==> config.mk <==
export PLATFORM = ihp-sg13g2
export DESIGN_NAME = axonerve_kvs_traffic_gen
export DESIGN_NICKNAME = d
export VERILOG_FILES = /design/src/rtl/axonerve_kvs_traffic_gen.sv
export SDC_FILE = /design/constraint.sdc
export NUM_CORES = 1
export LEC_CHECK = 0
export BUFFER_PORTS_ARGS = -buffer_cell sg13g2_buf_2
export CORE_MARGIN = 25
export CORE_UTILIZATION = 49
export DETAILED_ROUTE_END_ITERATION = 10
export GPL_ROUTABILITY_DRIVEN = 0
export PLACE_DENSITY_LB_ADDON = 0.05
export SYNTH_ARGS = -nofsm -noshare
export SYNTH_HDL_FRONTEND = slang
export SYNTH_SLANG_ARGS = --single-unit
==> constraint.sdc <==
create_clock -name I_CLK -period 2.25 [get_ports I_CLK]
set_input_delay 0.1125 -clock I_CLK [delete_from_list [all_inputs] [get_ports I_CLK]]
set_output_delay 0.1125 -clock I_CLK [all_outputs]
set_load 0.005 [all_outputs]
==> src/rtl/axonerve_kvs_traffic_gen.sv <==
// Command sequencer and ACK checker for axonerve_kvs_kernel: runs write/search/update/erase phases
// over NUM_KEYS seed-derived keys with backpressure, an outstanding limit and an in-order check FIFO.
module axonerve_kvs_traffic_gen #(
  parameter int unsigned KEY_W    = 128,
  parameter int unsigned VAL_W    = 32,
  parameter int unsigned PRI_W    = 7,
  parameter int unsigned NUM_KEYS = 16,
  parameter int unsigned MAX_OUT  = 8,
  parameter int unsigned CNT_W    = 32,
  parameter int unsigned TIMEOUT  = 1024
) (
  input  logic             I_CLK,
  input  logic             I_RST,
  input  logic             I_START,
  input  logic [31:0]      I_SEED,
  input  logic             I_KVS_READY,
  input  logic             I_KVS_CMD_FULL,
  input  logic             I_KVS_ACK,
  input  logic             I_KVS_ENT_ERR,
  input  logic             I_KVS_SINGLE_HIT,
  input  logic             I_KVS_MULTI_HIT,
  input  logic [VAL_W-1:0] I_KVS_KEY_VALUE,
  output logic             O_KVS_CMD_VALID,
  output logic [4:0]       O_KVS_CMD_OP,
  output logic [KEY_W-1:0] O_KVS_KEY_DAT,
  output logic [KEY_W-1:0] O_KVS_EKEY_MSK,
  output logic [PRI_W-1:0] O_KVS_KEY_PRI,
  output logic [VAL_W-1:0] O_KVS_KEY_VALUE,
  output logic             O_BUSY,
  output logic             O_DONE,
  output logic             O_PASS,
  output logic [CNT_W-1:0] O_CMD_CNT,
  output logic [CNT_W-1:0] O_ACK_CNT,
  output logic [CNT_W-1:0] O_ERR_CNT
);
  localparam int unsigned IDX_W = $clog2(NUM_KEYS + 1);
  localparam int unsigned OUT_W = $clog2(MAX_OUT + 1);
  localparam int unsigned PTR_W = (MAX_OUT > 1) ? $clog2(MAX_OUT) : 1;
  localparam int unsigned TO_W  = $clog2(TIMEOUT + 1);
  localparam int unsigned REP   = KEY_W / 32;

  localparam logic [4:0] OpErase  = 5'b10000;
  localparam logic [4:0] OpWrite  = 5'b01000;
  localparam logic [4:0] OpSearch = 5'b00010;
  localparam logic [4:0] OpUpdate = 5'b00001;

  localparam logic [2:0] PhWr = 3'd0, PhSr0 = 3'd1, PhUpd = 3'd2;
  localparam logic [2:0] PhSr1 = 3'd3, PhErs = 3'd4, PhSr2 = 3'd5;

  typedef enum logic [3:0] {
    StIdle, StWaitRdy, StWr, StSr0, StUpd, StSr1, StErs, StSr2, StDrain, StDone
  } state_e;

  state_e           state_q, state_d;
  logic [31:0]      seed_q;
  logic [IDX_W-1:0] idx_q, idx_d;
  logic [OUT_W-1:0] out_q, out_d;
  logic [PTR_W-1:0] wr_ptr_q, rd_ptr_q;
  logic [TO_W-1:0]  to_q, to_d;
  logic [CNT_W-1:0] cmd_cnt_q, ack_cnt_q, err_cnt_q;
  logic             cmd_valid_q;
  logic [4:0]       cmd_op_q;
  logic [KEY_W-1:0] key_q;
  logic [VAL_W-1:0] val_q;
  logic [2:0]       fifo_ph_q  [MAX_OUT];
  logic [IDX_W-1:0] fifo_idx_q [MAX_OUT];

  logic             busy, in_issue, issue, pop, timeout, start_ok, mismatch, err_inc, barrier;
  logic [2:0]       phase, head_ph;
  logic [IDX_W-1:0] head_idx;
  logic [31:0]      w_iss, w_chk;
  logic [4:0]       op_iss;
  logic [VAL_W-1:0] val_iss;

  function automatic logic [CNT_W-1:0] sat_inc(input logic [CNT_W-1:0] v);
    return (&v) ? v : v + CNT_W'(1);
  endfunction

  function automatic logic [PTR_W-1:0] ptr_inc(input logic [PTR_W-1:0] p);
    return (p == PTR_W'(MAX_OUT - 1)) ? '0 : p + PTR_W'(1);
  endfunction

  always_comb begin
    busy     = !(state_q inside {StIdle, StDone});
    start_ok = I_START && !busy;
    in_issue = 1'b1;
    phase    = PhWr;
    unique case (state_q)
      StWr:    phase = PhWr;
      StSr0:   phase = PhSr0;
      StUpd:   phase = PhUpd;
      StSr1:   phase = PhSr1;
      StErs:   phase = PhErs;
      StSr2:   phase = PhSr2;
      default: in_issue = 1'b0;
    endcase

    timeout = busy && (out_q != '0) && !I_KVS_ACK && (to_q == TO_W'(TIMEOUT - 1));
    to_d    = (busy && (out_q != '0) && !I_KVS_ACK) ? to_q + TO_W'(1) : '0;
    issue   = in_issue && (idx_q < IDX_W'(NUM_KEYS)) && !I_KVS_CMD_FULL &&
              (out_q < OUT_W'(MAX_OUT)) && !timeout;
    pop     = I_KVS_ACK && (out_q != '0);
    barrier = (idx_q == IDX_W'(NUM_KEYS)) && (out_q == '0);

    w_iss   = seed_q + 32'(idx_q);
    op_iss  = OpSearch;
    val_iss = '0;
    unique case (phase)
      PhWr:  begin op_iss = OpWrite;  val_iss = VAL_W'(~w_iss); end
      PhUpd: begin op_iss = OpUpdate; val_iss = VAL_W'(w_iss ^ 32'h5a5a5a5a); end
      PhErs: op_iss = OpErase;
      default: op_iss = OpSearch;
    endcase

    head_ph  = fifo_ph_q[rd_ptr_q];
    head_idx = fifo_idx_q[rd_ptr_q];
    w_chk    = seed_q + 32'(head_idx);
    unique case (head_ph)
      PhWr, PhUpd, PhErs: mismatch = I_KVS_ENT_ERR;
      PhSr0: mismatch = !I_KVS_SINGLE_HIT || I_KVS_MULTI_HIT ||
                        (I_KVS_KEY_VALUE != VAL_W'(~w_chk));
      PhSr1: mismatch = !I_KVS_SINGLE_HIT || I_KVS_MULTI_HIT ||
                        (I_KVS_KEY_VALUE != VAL_W'(w_chk ^ 32'h5a5a5a5a));
      PhSr2: mismatch = I_KVS_SINGLE_HIT || I_KVS_MULTI_HIT;
      default: mismatch = 1'b1;
    endcase
    // An ACK with nothing outstanding is always an error and never pops.
    err_inc = (I_KVS_ACK && ((out_q == '0) || mismatch)) || timeout;
  end

  always_comb begin
    state_d = state_q;
    idx_d   = idx_q + IDX_W'(issue);
    unique case (state_q)
      StIdle, StDone: if (I_START) state_d = StWaitRdy;
      StWaitRdy: if (I_KVS_READY) state_d = StWr;
      StWr:      if (barrier) state_d = StSr0;
      StSr0:     if (barrier) state_d = StUpd;
      StUpd:     if (barrier) state_d = StSr1;
      StSr1:     if (barrier) state_d = StErs;
      StErs:     if (barrier) state_d = StSr2;
      StSr2:     if (barrier) state_d = StDrain;
      StDrain:   if (out_q == '0) state_d = StDone;
      default:   state_d = StIdle;
    endcase
    if ((in_issue && barrier) || start_ok) idx_d = '0;
    if (timeout) state_d = StDone;

    out_d = out_q + OUT_W'(issue) - OUT_W'(pop);
    if (start_ok || timeout) out_d = '0;
  end

  always_ff @(posedge I_CLK) begin
    if (I_RST) begin
      state_q     <= StIdle;
      seed_q      <= '0;
      idx_q       <= '0;
      out_q       <= '0;
      to_q        <= '0;
      wr_ptr_q    <= '0;
      rd_ptr_q    <= '0;
      cmd_cnt_q   <= '0;
      ack_cnt_q   <= '0;
      err_cnt_q   <= '0;
      cmd_valid_q <= 1'b0;
      cmd_op_q    <= '0;
      key_q       <= '0;
      val_q       <= '0;
    end else begin
      state_q     <= state_d;
      idx_q       <= idx_d;
      out_q       <= out_d;
      to_q        <= to_d;
      cmd_valid_q <= issue;
      cmd_op_q    <= issue ? op_iss : '0;
      key_q       <= issue ? {REP{w_iss}} : '0;
      val_q       <= issue ? val_iss : '0;
      if (start_ok) seed_q <= I_SEED;
      if (start_ok || timeout) begin
        wr_ptr_q <= '0;
        rd_ptr_q <= '0;
      end else begin
        if (issue) wr_ptr_q <= ptr_inc(wr_ptr_q);
        if (pop)   rd_ptr_q <= ptr_inc(rd_ptr_q);
      end
      if (start_ok) begin
        cmd_cnt_q <= '0;
        ack_cnt_q <= '0;
        err_cnt_q <= '0;
      end else begin
        if (issue)     cmd_cnt_q <= sat_inc(cmd_cnt_q);
        if (I_KVS_ACK) ack_cnt_q <= sat_inc(ack_cnt_q);
        if (err_inc)   err_cnt_q <= sat_inc(err_cnt_q);
      end
    end
  end

  always_ff @(posedge I_CLK) begin
    if (issue) begin
      fifo_ph_q[wr_ptr_q]  <= phase;
      fifo_idx_q[wr_ptr_q] <= idx_q;
    end
  end

  assign O_KVS_CMD_VALID = cmd_valid_q;
  assign O_KVS_CMD_OP    = cmd_op_q;
  assign O_KVS_KEY_DAT   = key_q;
  assign O_KVS_EKEY_MSK  = '0;
  assign O_KVS_KEY_PRI   = '0;
  assign O_KVS_KEY_VALUE = val_q;
  assign O_BUSY          = busy;
  assign O_DONE          = (state_q == StDone);
  assign O_PASS          = (state_q == StDone) && (err_cnt_q == '0);
  assign O_CMD_CNT       = cmd_cnt_q;
  assign O_ACK_CNT       = ack_cnt_q;
  assign O_ERR_CNT       = err_cnt_q;

endmodule
==> results.py, run 1 <==
metrics = {
    "outcome": {
        "status": "finished, violations left",
        "violations": "setup timing",
    },
    "power_and_ir_drop": {
        "p_leak_nw": 1520,
        "ir_drop_mv": 20.7,
        "power_density_nw_per_um2": 393,
    },
    "timing": {
        "worst_pin_slew_ns": 0.462,
        "fmax_mhz": 401,
        "fin_crit_sh": 1.11,
        "rsz0062_at_grt": "yes",
        "hold_slack_ns": 0.0472,
        "slew_headroom": 0.816,
        "slew_viol_final": 0,
        "finalHoldViolCount": 0,
        "clock-skew-final_ns": 0.0114,
        "setup_viol_count_final": 32,
        "period_minus_slack_ns": 2.49,
        "drv_fanout": 0,
        "fin_tns_setup_ns": -6.30,
        "fin_ws_ns": -0.241,
    },
    "setup_path": {
        "start_kind": "register",
        "crit_type": "reg2reg",
        "rrSetupSlack_ns": -0.24,
        "arrival_ns": 2.68,
        "critPathCaptureType": "register",
        "worstReg2RegEnd": "O_ERR_CNT[0]$_SDFFE_PP0P_",
        "cp.required_ns": 2.44,
        "path_max_fanout": 6,
        "reg2regPathDepth": 20,
    },
    "clock_network": {
        "tritoncts": "built",
        "insertion_delay_ns": 0.31,
        "clock_path_buffers": 3,
        "htreeDepth": 3,
        "clk_pin_slew_worst_paths_ns": 0.03,
        "numCtsBuffers": 46,
        "cts.sinks": 294,
        "cts_root_buf": "buf_8",
    },
    "flow_run": {
        "maxCapViolCount": 0,
    },
    "die": {
        "die_x_um": 297,
        "start_util": 0.501,
        "core-area_sq_um": 59600,
        "taps": 0,
        "die_area_sq_um": 88100,
        "die_y_um": 297,
        "rows": 64,
        "pin_count": 473,
    },
    "place": {
        "post-dp-hpwl_um": 59400,
        "placed_cells": 2545,
        "place_ws_ns": -0.361,
        "numPortBuffers": 336,
    },
    "grt": {
        "grt_max_degree": 9,
        "first_global_vias": 14028,
        "grt_pass1_wl_um": 105000,
        "track_usage": 0.102,
        "overflow": 0,
        "antenna_found_initial": 0,
    },
    "drt": {
        "wl_per_cell_um": 26.9,
        "wirelength_um": 71300,
        "drt_iter0_markers": 792,
        "drc": 0,
        "via_per_inst": 5.20,
        "antenna_left": 0,
        "num_vias": 13790,
        "drtPass1Iterations": 5,
    },
    "yosys": {
        "yosys.area.top_type": "dfrbpq_1",
        "synth_cells": 1856,
        "syn_area_sq_um": 29900,
        "synth_area_per_cell_sq_um": 16.1,
        "synth_top_area_share": 0.482,
        "ys_ff_latch": 294,
        "yosys-top-cells-area": "dfrbpq_1 48%, buf_1 8.4%, xnor2_1 5.3%, nor2_1 4.8%, mux2_1 4.6%",
        "yosysUniqueCellTypes": 38,
        "ys.warnings.count": 1,
        "yosysSeqAreaShare": 0.482,
    },
    "cells_and_area": {
        "drive_above_1_share": 0.188,
        "nFillCells": 3054,
        "layout.nets": 2725,
        "layoutNonFillerInstCount": 2654,
        "n_antenna_cell": 0,
        "area_delta_synth_final_pct": 29.9,
    },
    "hold_path": {
        "hp-start": "I_KVS_ACK",
        "hold_class": "in2reg",
        "holdPathStages": 3,
        "whs_endpoint": "O_ACK_CNT[6]$_SDFFE_PP0P_",
    },
}
## how the worst max path moves through the flow
stage	end	from
after floorplan	O_ERR_CNT[18]$_SDFFE_PP0P_	register
after global placement	O_ERR_CNT[0]$_SDFFE_PP0P_	register
after detailed placement	O_ERR_CNT[0]$_SDFFE_PP0P_	register
after CTS	O_ERR_CNT[0]$_SDFFE_PP0P_	register
after global routing	O_ERR_CNT[0]$_SDFFE_PP0P_	register
final	O_ERR_CNT[0]$_SDFFE_PP0P_	register
## logic make-up (layout without fill, tap and decap cells)
logic type,after synthesis,in the layout,share of synthesized area
other,2,430,0.000486
xor gates and xnor gates,174,174,0.0846
AOI/OAI and AO/OA,184,184,0.0610
DFF,294,294,0.482
buffers and inverters,422,792,0.107
muxes,90,90,0.0641
and+or+nand+nor,690,690,0.200
## cells in the final DEF, fill, tap and decap left out, types with 12 or more instances in the layout
cell type      netlist  final
buf_16               3     43
nor2_1             198    196
nand2_1            172    170
nor3_2               1     12
inv_1               59     59
mux4_1              14     14
xnor2_1            108    108
buf_8                5     34
nor3_1              41     30
tielo                1    136
nand3_1             65     65
nand4_1             41     41
xor2_1              66     66
mux2_1              76     74
dfrbpq_1           294    288
or2_1               12     12
a221oi_1            16     16
buf_2                6    368
and4_1              15     15
buf_1              344    245
o21ai_1             58     58
tiehi                1    294
nor4_1              21     18
dlygate4sd3_1        0     32
a21oi_1             91     88
nand2b_1            18     18
nor2b_1             18     17
and2_1              46     46
## synthesized netlist by cell type
master and instances:
nand2b_1 18, nor2b_1 18, nor4_2 3, nand3b_1 8, tielo 1, a21oi_1 91, buf_8 5, and2_1 46
buf_1 344, a21o_1 9, and3_1 6, nand4_1 41, a221oi_1 16, mux4_1 14, mux2_1 76, buf_4 5
inv_1 59, nand3_1 65, xnor2_1 108, a21oi_2 4, and4_1 15, nand2_1 172, buf_16 3, tiehi 1
dfrbpq_1 294, nor2_1 198, nor4_1 21, nor2_2 3, nand2_2 1, or3_1 11, o21ai_1 58, xor2_1 66
a22oi_1 6, or4_1 10, or2_1 12, nor3_1 41, nor3_2 1, buf_2 6
## sequential cells by signal (all words and copies together), names as in the netlist, 5 cells and up, named ones only
| register | cells |
|---|---|
| O_ACK_CNT | 32 |
| O_CMD_CNT | 32 |
| O_ERR_CNT | 32 |
| O_KVS_KEY_DAT | 32 |
| O_KVS_KEY_VALUE | 32 |
| fifo_idx_q | 40 |
| fifo_ph_q | 24 |
| idx_q | 5 |
| seed_q | 32 |
| to_q | 11 |
## power breakdown
group,total [mW],internal [mW],switching [mW]
clock,4.38,2.87,1.51
sequential,7.83,7.64,0.192
combinational,3.04,1.39,1.65
## timing repair
| action | in CTS | in global routing |
|---|---|---|
| setup buffers | 14 | 13 |
| pin swaps | 39 | 26 |
| gates cloned | 0 | 0 |
| hold buffers | 32 | 0 |
| hold endpoints to repair | 32 | 0 |
| endpoints found under the setup margin | 32 | 90 |
| resized for setup | 33 | 19 |
## per-stage QoR
stage	cell area, sq um	util	power [mW]
floorplan	33000	-	9.78
global placement	35700	0.599	10.6
detailed placement	35700	0.599	10.7
CTS	38600	0.648	15.2
global route	38800	0.651	15.8
finish	38800	0.651	15.2
## routing by layer
| metal | vias up | GRT usage | routed length, um |
|---|---|---|---|
| Metal3 | 291 | 0.164 | 31800 |
| Metal4 | 0 | 0.00439 | 2150 |
| Metal5 | - | 0 | 0 |
| Metal2 | 6165 | 0.247 | 37400 |
| Metal1 | 7334 | - | - |
## area by class of cell
cell class / instances / area (sq um) / area share
Inverter: 59 / 321 / 0.00828
Clock inverter: 1 / 7.26 / 0.000187
Timing Repair Buffer: 683 / 6510 / 0.168
Sequential cell: 294 / 14400 / 0.372
Tie cell: 430 / 3120 / 0.0804
Multi-Input combinational cell: 1138 / 12400 / 0.319
Clock buffer: 49 / 2030 / 0.0522
## critical path, stage by stage (launching register included)
cell      delay, ns
dfrbpq_2       0.21
buf_16         0.09
mux4_1         0.20
mux2_1         0.15
buf_1          0.11
nand2_1        0.08
o21ai_1        0.06
a221oi_1       0.08
buf_8          0.12
buf_8          0.08
nor3_2         0.09
buf_1          0.10
nand3b_1       0.08
a221oi_1       0.15
nand4_1        0.16
buf_4          0.12
a21o_2         0.16
buf_8          0.09
buf_8          0.07
xnor2_1        0.10
nor2_2         0.05
(Power assumes the default switching activity.)
==> run 2: changes to the inputs <==
--- a/config.mk
+++ b/config.mk
@@ -5,10 +5,10 @@
 export SDC_FILE = /design/constraint.sdc
 export NUM_CORES = 1
 export LEC_CHECK = 0
-export BUFFER_PORTS_ARGS = -buffer_cell sg13g2_buf_2
 export CORE_MARGIN = 25
-export CORE_UTILIZATION = 49
+export CORE_UTILIZATION = 57
 export DETAILED_ROUTE_END_ITERATION = 10
+export DONT_BUFFER_PORTS = 1
 export GPL_ROUTABILITY_DRIVEN = 0
 export PLACE_DENSITY_LB_ADDON = 0.05
 export SYNTH_ARGS = -nofsm -noshare
==> run 2 against run 1 <==
Effect of this change: the flow still finishes with violations (setup timing); power decreased by 2.3%; critical path type unchanged; critical path depth decreased by 2; utilization increased by 2.6 points; critical endpoint is now O_ERR_CNT[7]$_SDFFE_PP0P_; die area decreased by 12%; via count decreased by 8.8%.
==> results.py, run 2 (synthesis results as in run 1) <==
metrics = {
    "place": {
        "post-dp-hpwl_um": 52700,
        "numPortBuffers": 0,
    },
    "die": {
        "pin_count": 473,
        "core-area_sq_um": 51700,
        "die_y_um": 279,
        "start_util": 0.577,
        "taps": 0,
        "die_area_sq_um": 77800,
        "rows": 60,
        "die_x_um": 279,
    },
    "cells_and_area": {
        "final_common_cell": "tiehi",
        "largest_register": "fifo_idx_q",
        "layout.nets": 2322,
        "n_antenna_cell": 0,
        "drive_above_1_share": 0.0613,
        "area_delta_synth_final_pct": 17.4,
        "largest_reg_flops": 40,
        "final_cell_mix": "294 x tiehi, 290 x dfrbpq_1, 196 x nor2_1, 195 x buf_1, 170 x nand2_1",
    },
    "power_and_ir_drop": {
        "power_density_nw_per_um2": 425,
        "p_leak_nw": 1240,
        "p_total_mw": 14.9,
        "ir_drop_mv": 10.7,
    },
    "drt": {
        "wl_per_cell_um": 28.7,
        "via_per_inst": 5.59,
        "num_vias": 12572,
        "drc": 0,
        "drt_iter0_markers": 644,
        "drtPass1Iterations": 4,
        "antenna_left": 0,
        "wirelength_um": 64600,
    },
    "setup_path": {
        "cp_num_cells": 18,
        "critPathBufInv": 6,
        "reg2regPathDepth": 18,
        "critPathCaptureType": "register",
        "slowest_delay_ns": 0.24,
        "start_kind": "register",
        "arrival_ns": 2.70,
        "path_max_fanout": 7,
        "cp.required_ns": 2.43,
        "path_delay_family": "buffers and inverters",
        "cpMostUsedCell": "buf_4",
        "slowest_stage": "mux4_1",
        "crit_type": "reg2reg",
        "path_cells": "buf_8 > mux2_1 > mux4_1 > a22oi_1 > nand2_2 > a221oi_1 > buf_2 > buf_1 > nor3_2 > or3_1 > a221oi_1 > nand4_1 > buf_4 > a21o_1 > buf_4 > buf_4 > nand4_1 > a21oi_1",
    },
    "clock_network": {
        "tritoncts": "built",
        "numCtsBuffers": 46,
        "clk_pin_slew_worst_paths_ns": 0.03,
        "htreeDepth": 3,
        "cts_root_buf": "buf_8",
        "cts.sinks": 294,
        "clock_path_buffers": 3,
        "insertion_delay_ns": 0.31,
    },
    "grt": {
        "track_usage": 0.104,
        "grt_pass1_wl_um": 93800,
        "antenna_found_initial": 0,
        "grt_max_degree": 35,
        "first_global_vias": 12586,
        "overflow": 0,
    },
    "flow_run": {
        "maxCapViolCount": 0,
    },
    "hold_path": {
        "holdPathStages": 4,
        "hold_class": "in2reg",
        "hp-start": "I_KVS_ACK",
    },
    "timing": {
        "slew_viol_final": 0,
        "rsz0062_at_grt": "yes",
        "setup_viol_count_final": 32,
        "worst_pin_slew_ns": 0.392,
        "fin_ws_ns": -0.270,
        "hold_slack_ns": 0.0313,
        "clock-skew-final_ns": 0.00946,
        "drv_fanout": 0,
        "finalHoldViolCount": 0,
        "slew_headroom": 0.844,
        "period_minus_slack_ns": 2.52,
        "fmax_mhz": 397,
        "fin_crit_sh": 1.12,
    },
    "outcome": {
        "status": "finished, violations left",
        "violations": "setup timing",
    },
}
==> run 2: worst register-to-register path, stage delays in order, from the launching register on <==
cell      delay, ns
dfrbpq_2       0.21
buf_8          0.09
mux2_1         0.17
mux4_1         0.24
a22oi_1        0.13
nand2_2        0.08
a221oi_1       0.14
buf_2          0.15
buf_1          0.09
nor3_2         0.04
or3_1          0.14
a221oi_1       0.17
nand4_1        0.15
buf_4          0.12
a21o_1         0.15
buf_4          0.11
buf_4          0.10
nand4_1        0.05
a21oi_1        0.06
==> run 2: report_power, final <==
part | switching (mW) | total, mW | internal, mW
Sequential | 0.227 | 7.86 | 7.64
Combinational | 1.50 | 2.64 | 1.14
Clock | 1.51 | 4.38 | 2.87
Total | 3.24 | 14.9 | 11.6
==> run 2: metrics by stage <==
stage / setup TNS, ns / util / setup slack, ns / std cells / cell area, sq um
after floorplan: -1.82 / - / -0.133 / 2284 / 33000
after global placement: -6.08 / 0.617 / -0.220 / 2135 / 31900
after detailed placement: -8.64 / 0.617 / -0.297 / 2135 / 31900
after CTS: -5.62 / 0.672 / -0.210 / 2228 / 34700
after global routing: -12.16 / 0.678 / -0.427 / 2251 / 35000
final: -7.62 / 0.678 / -0.270 / 2251 / 35000
==> run 2: final cells by class <==
cell class	count	area, sq um
Fill cell	2415	16700
Inverter	59	321
Tie cell	430	3120
Clock inverter	1	7.26
Clock buffer	49	2030
Timing Repair Buffer	280	2770
Multi-Input combinational cell	1138	12400
Sequential cell	294	14400
==> run 2: timing repair <==
| item | CTS | global route |
|---|---|---|
| hold endpoints to repair | 36 | 0 |
| setup buffers | 8 | 17 |
| setup endpoints to repair | 45 | 100 |
| resized for setup | 22 | 23 |
| pin swaps | 16 | 10 |
| hold buffers | 35 | 0 |
==> run 2: final timing paths <==
check / end / slack (ns)
setup / recovery: O_ERR_CNT[7]$_SDFFE_PP0P_ / -0.27
hold reg to reg: fifo_idx_q[4][4]$_DFFE_PP_ / 0.28
hold / removal: O_ACK_CNT[31]$_SDFFE_PP0P_ / 0.03
setup reg to reg: O_ERR_CNT[7]$_SDFFE_PP0P_ / -0.27
==> run 2: routing by layer <==
metal	global-route usage	wire, um
Metal5	0	30
Metal3	0.169	29600
Metal2	0.253	32700
Metal4	0.00267	2290
==> run 3: changes to the inputs <==
--- a/config.mk
+++ b/config.mk
@@ -11,6 +11,7 @@
 export DONT_BUFFER_PORTS = 1
 export GPL_ROUTABILITY_DRIVEN = 0
 export PLACE_DENSITY_LB_ADDON = 0.05
+export SKIP_CTS_REPAIR_TIMING = 1
 export SYNTH_ARGS = -nofsm -noshare
 export SYNTH_HDL_FRONTEND = slang
 export SYNTH_SLANG_ARGS = --single-unit
==> constraint.sdc (replaced) <==
create_clock -name I_CLK -period 2.25 [get_ports I_CLK]
set_input_delay 0.3375 -clock I_CLK [delete_from_list [all_inputs] [get_ports I_CLK]]
set_output_delay 0.3375 -clock I_CLK [all_outputs]
set_load 0.005 [all_outputs]
==> run 3 against run 2 <==
Effect of this change: the flow still finishes with violations (setup timing); non-clock buffer count down 43; via count decreased by 2.0%; routed wire length is 1.0% lower; worst setup slack lost 0.049 ns; fmax is 1.9% lower; die area is the same; first-iteration DRC count increased by 16%; worst hold slack better by 0.047 ns; combinational power about the same; cell count fell by 1.9%; sequential power barely moved; critical path type unchanged; critical endpoint is now O_ERR_CNT[0]$_SDFFE_PP0P_; largest cell class unchanged; highest routed layer unchanged.
==> results.py, run 3 (synthesis results as in run 1) <==
metrics = {
    "outcome": {
        "status": "finished, violations left",
        "violations": "setup timing",
    },
    "grt": {
        "grt_max_degree": 39,
        "first_global_vias": 12367,
        "grt_pass1_wl_um": 93100,
        "antenna_found_initial": 0,
        "track_usage": 0.103,
        "overflow": 0,
    },
    "place": {
        "numPortBuffers": 0,
        "placed_cell_area_sq_um": 31900,
        "placed_cells": 2140,
        "post-dp-hpwl_um": 52600,
        "place_ws_ns": -0.309,
    },
    "die": {
        "pin_count": 473,
        "rows": 60,
        "taps": 0,
        "die_y_um": 279,
        "die_x_um": 279,
        "die_area_sq_um": 77800,
        "core-area_sq_um": 51700,
        "start_util": 0.577,
    },
    "cells_and_area": {
        "largest_reg_flops": 40,
        "layout.nets": 2279,
        "seq_area_sq_um": 14400,
        "final_cell_area_sq_um": 34400,
        "largest_register": "fifo_idx_q",
        "multi_input_area_sq_um": 12400,
        "final_cell_mix": "294 x tiehi, 290 x dfrbpq_1, 195 x nor2_1, 185 x buf_1, 170 x nand2_1",
        "area_delta_synth_final_pct": 15.3,
        "nFillCells": 2530,
        "drive_above_1_share": 0.0648,
        "layoutNonFillerInstCount": 2208,
        "final_util": 0.666,
        "n_antenna_cell": 0,
        "final_common_cell": "tiehi",
    },
    "setup_path": {
        "path_cells": "buf_8 > mux2_1 > mux4_1 > a22oi_1 > nand2_2 > a221oi_1 > buf_4 > buf_8 > nor3_2 > xnor2_1 > nor4_2 > nand4_1 > buf_4 > a21o_2 > buf_8 > buf_8 > xnor2_1 > nor2_2",
        "slowest_delay_ns": 0.23,
        "start_kind": "register",
        "cp.required_ns": 2.43,
        "slowest_stage": "mux4_1",
        "cpMostUsedCell": "buf_8",
        "reg2regPathDepth": 18,
        "critPathCaptureType": "register",
        "arrival_ns": 2.75,
        "path_max_fanout": 6,
        "crit_type": "reg2reg",
    },
    "timing": {
        "finalHoldViolCount": 0,
        "slew_headroom": 0.823,
        "rsz0062_at_grt": "yes",
        "period_minus_slack_ns": 2.57,
        "slew_viol_final": 0,
        "fin_ws_ns": -0.319,
        "worst_pin_slew_ns": 0.444,
        "fin_tns_setup_ns": -8.96,
        "fmax_mhz": 389,
        "fin_crit_sh": 1.14,
        "clock-skew-final_ns": 0.0178,
        "hold_slack_ns": 0.0780,
        "setup_viol_count_final": 32,
        "drv_fanout": 0,
    },
    "clock_network": {
        "cts_root_buf": "buf_8",
        "clk_pin_slew_worst_paths_ns": 0.03,
        "tritoncts": "built",
        "cts.sinks": 294,
        "htreeDepth": 3,
        "insertion_delay_ns": 0.32,
        "clock_path_buffers": 3,
        "numCtsBuffers": 46,
    },
    "drt": {
        "antenna_left": 0,
        "wl_per_cell_um": 29.0,
        "num_vias": 12326,
        "drt_iter0_markers": 744,
        "wirelength_um": 64000,
        "drtPass1Iterations": 4,
        "drc": 0,
        "via_per_inst": 5.58,
    },
    "power_and_ir_drop": {
        "p_leak_nw": 1250,
        "power_density_nw_per_um2": 433,
        "p_total_mw": 14.9,
        "ir_drop_mv": 7.96,
    },
    "flow_run": {
        "maxCapViolCount": 0,
    },
    "hold_path": {
        "hold_class": "in2reg",
        "hp-start": "I_RST",
        "holdPathStages": 1,
    },
}
-- run 3: cell types whose count changed in the layout (fill, tap and decap cells not counted), moves of 2 or more --
cell	previous run	this run
buf_8	29	26
dlygate4sd3_1	35	0
buf_1	195	185
buf_16	40	42
buf_2	22	25
-- run 3: routing by layer --
metal   wire length, um  GRT usage  part of all wire  up-vias
Metal1                -          -                 -     6438
Metal2            32800      0.252              0.51     5618
Metal3            29300      0.169              0.46      268
Metal4             1850    0.00128             0.029        2
Metal5                6          0          0.000094        -
-- run 3: worst paths after layout --
check             slack [ns]                          to
setup / recovery       -0.32   O_ERR_CNT[0]$_SDFFE_PP0P_
hold / removal          0.08      seed_q[1]$_SDFFE_PP0P_
setup reg to reg       -0.32   O_ERR_CNT[0]$_SDFFE_PP0P_
hold reg to reg         0.27  fifo_idx_q[7][4]$_DFFE_PP_
-- run 3: cell type report --
type	count	area share
clock buffers	49	0.0589
inverters	59	0.00933
repair buffers	237	0.0632
multi-input cells	1138	0.359
flip-flops and latches	294	0.418
tie cells	430	0.0906
clock inverters	1	0.000211
-- run 3: critical path, delay by kind of cell, from the launching register on --
kind	cells	cell delay, ns
xor gates and xnor gates	2	0.22
buffers and inverters	6	0.65
muxes	2	0.39
AOI/OAI and AO/OA	3	0.48
and+or+nand+nor	5	0.49
DFF	1	0.21
-- run 3: report_power, final --
part           total, mW  switching, mW  internal, mW
registers           7.87          0.230          7.64
clock network       4.40           1.54          2.87
logic               2.64           1.49          1.14
total               14.9           3.26          11.6
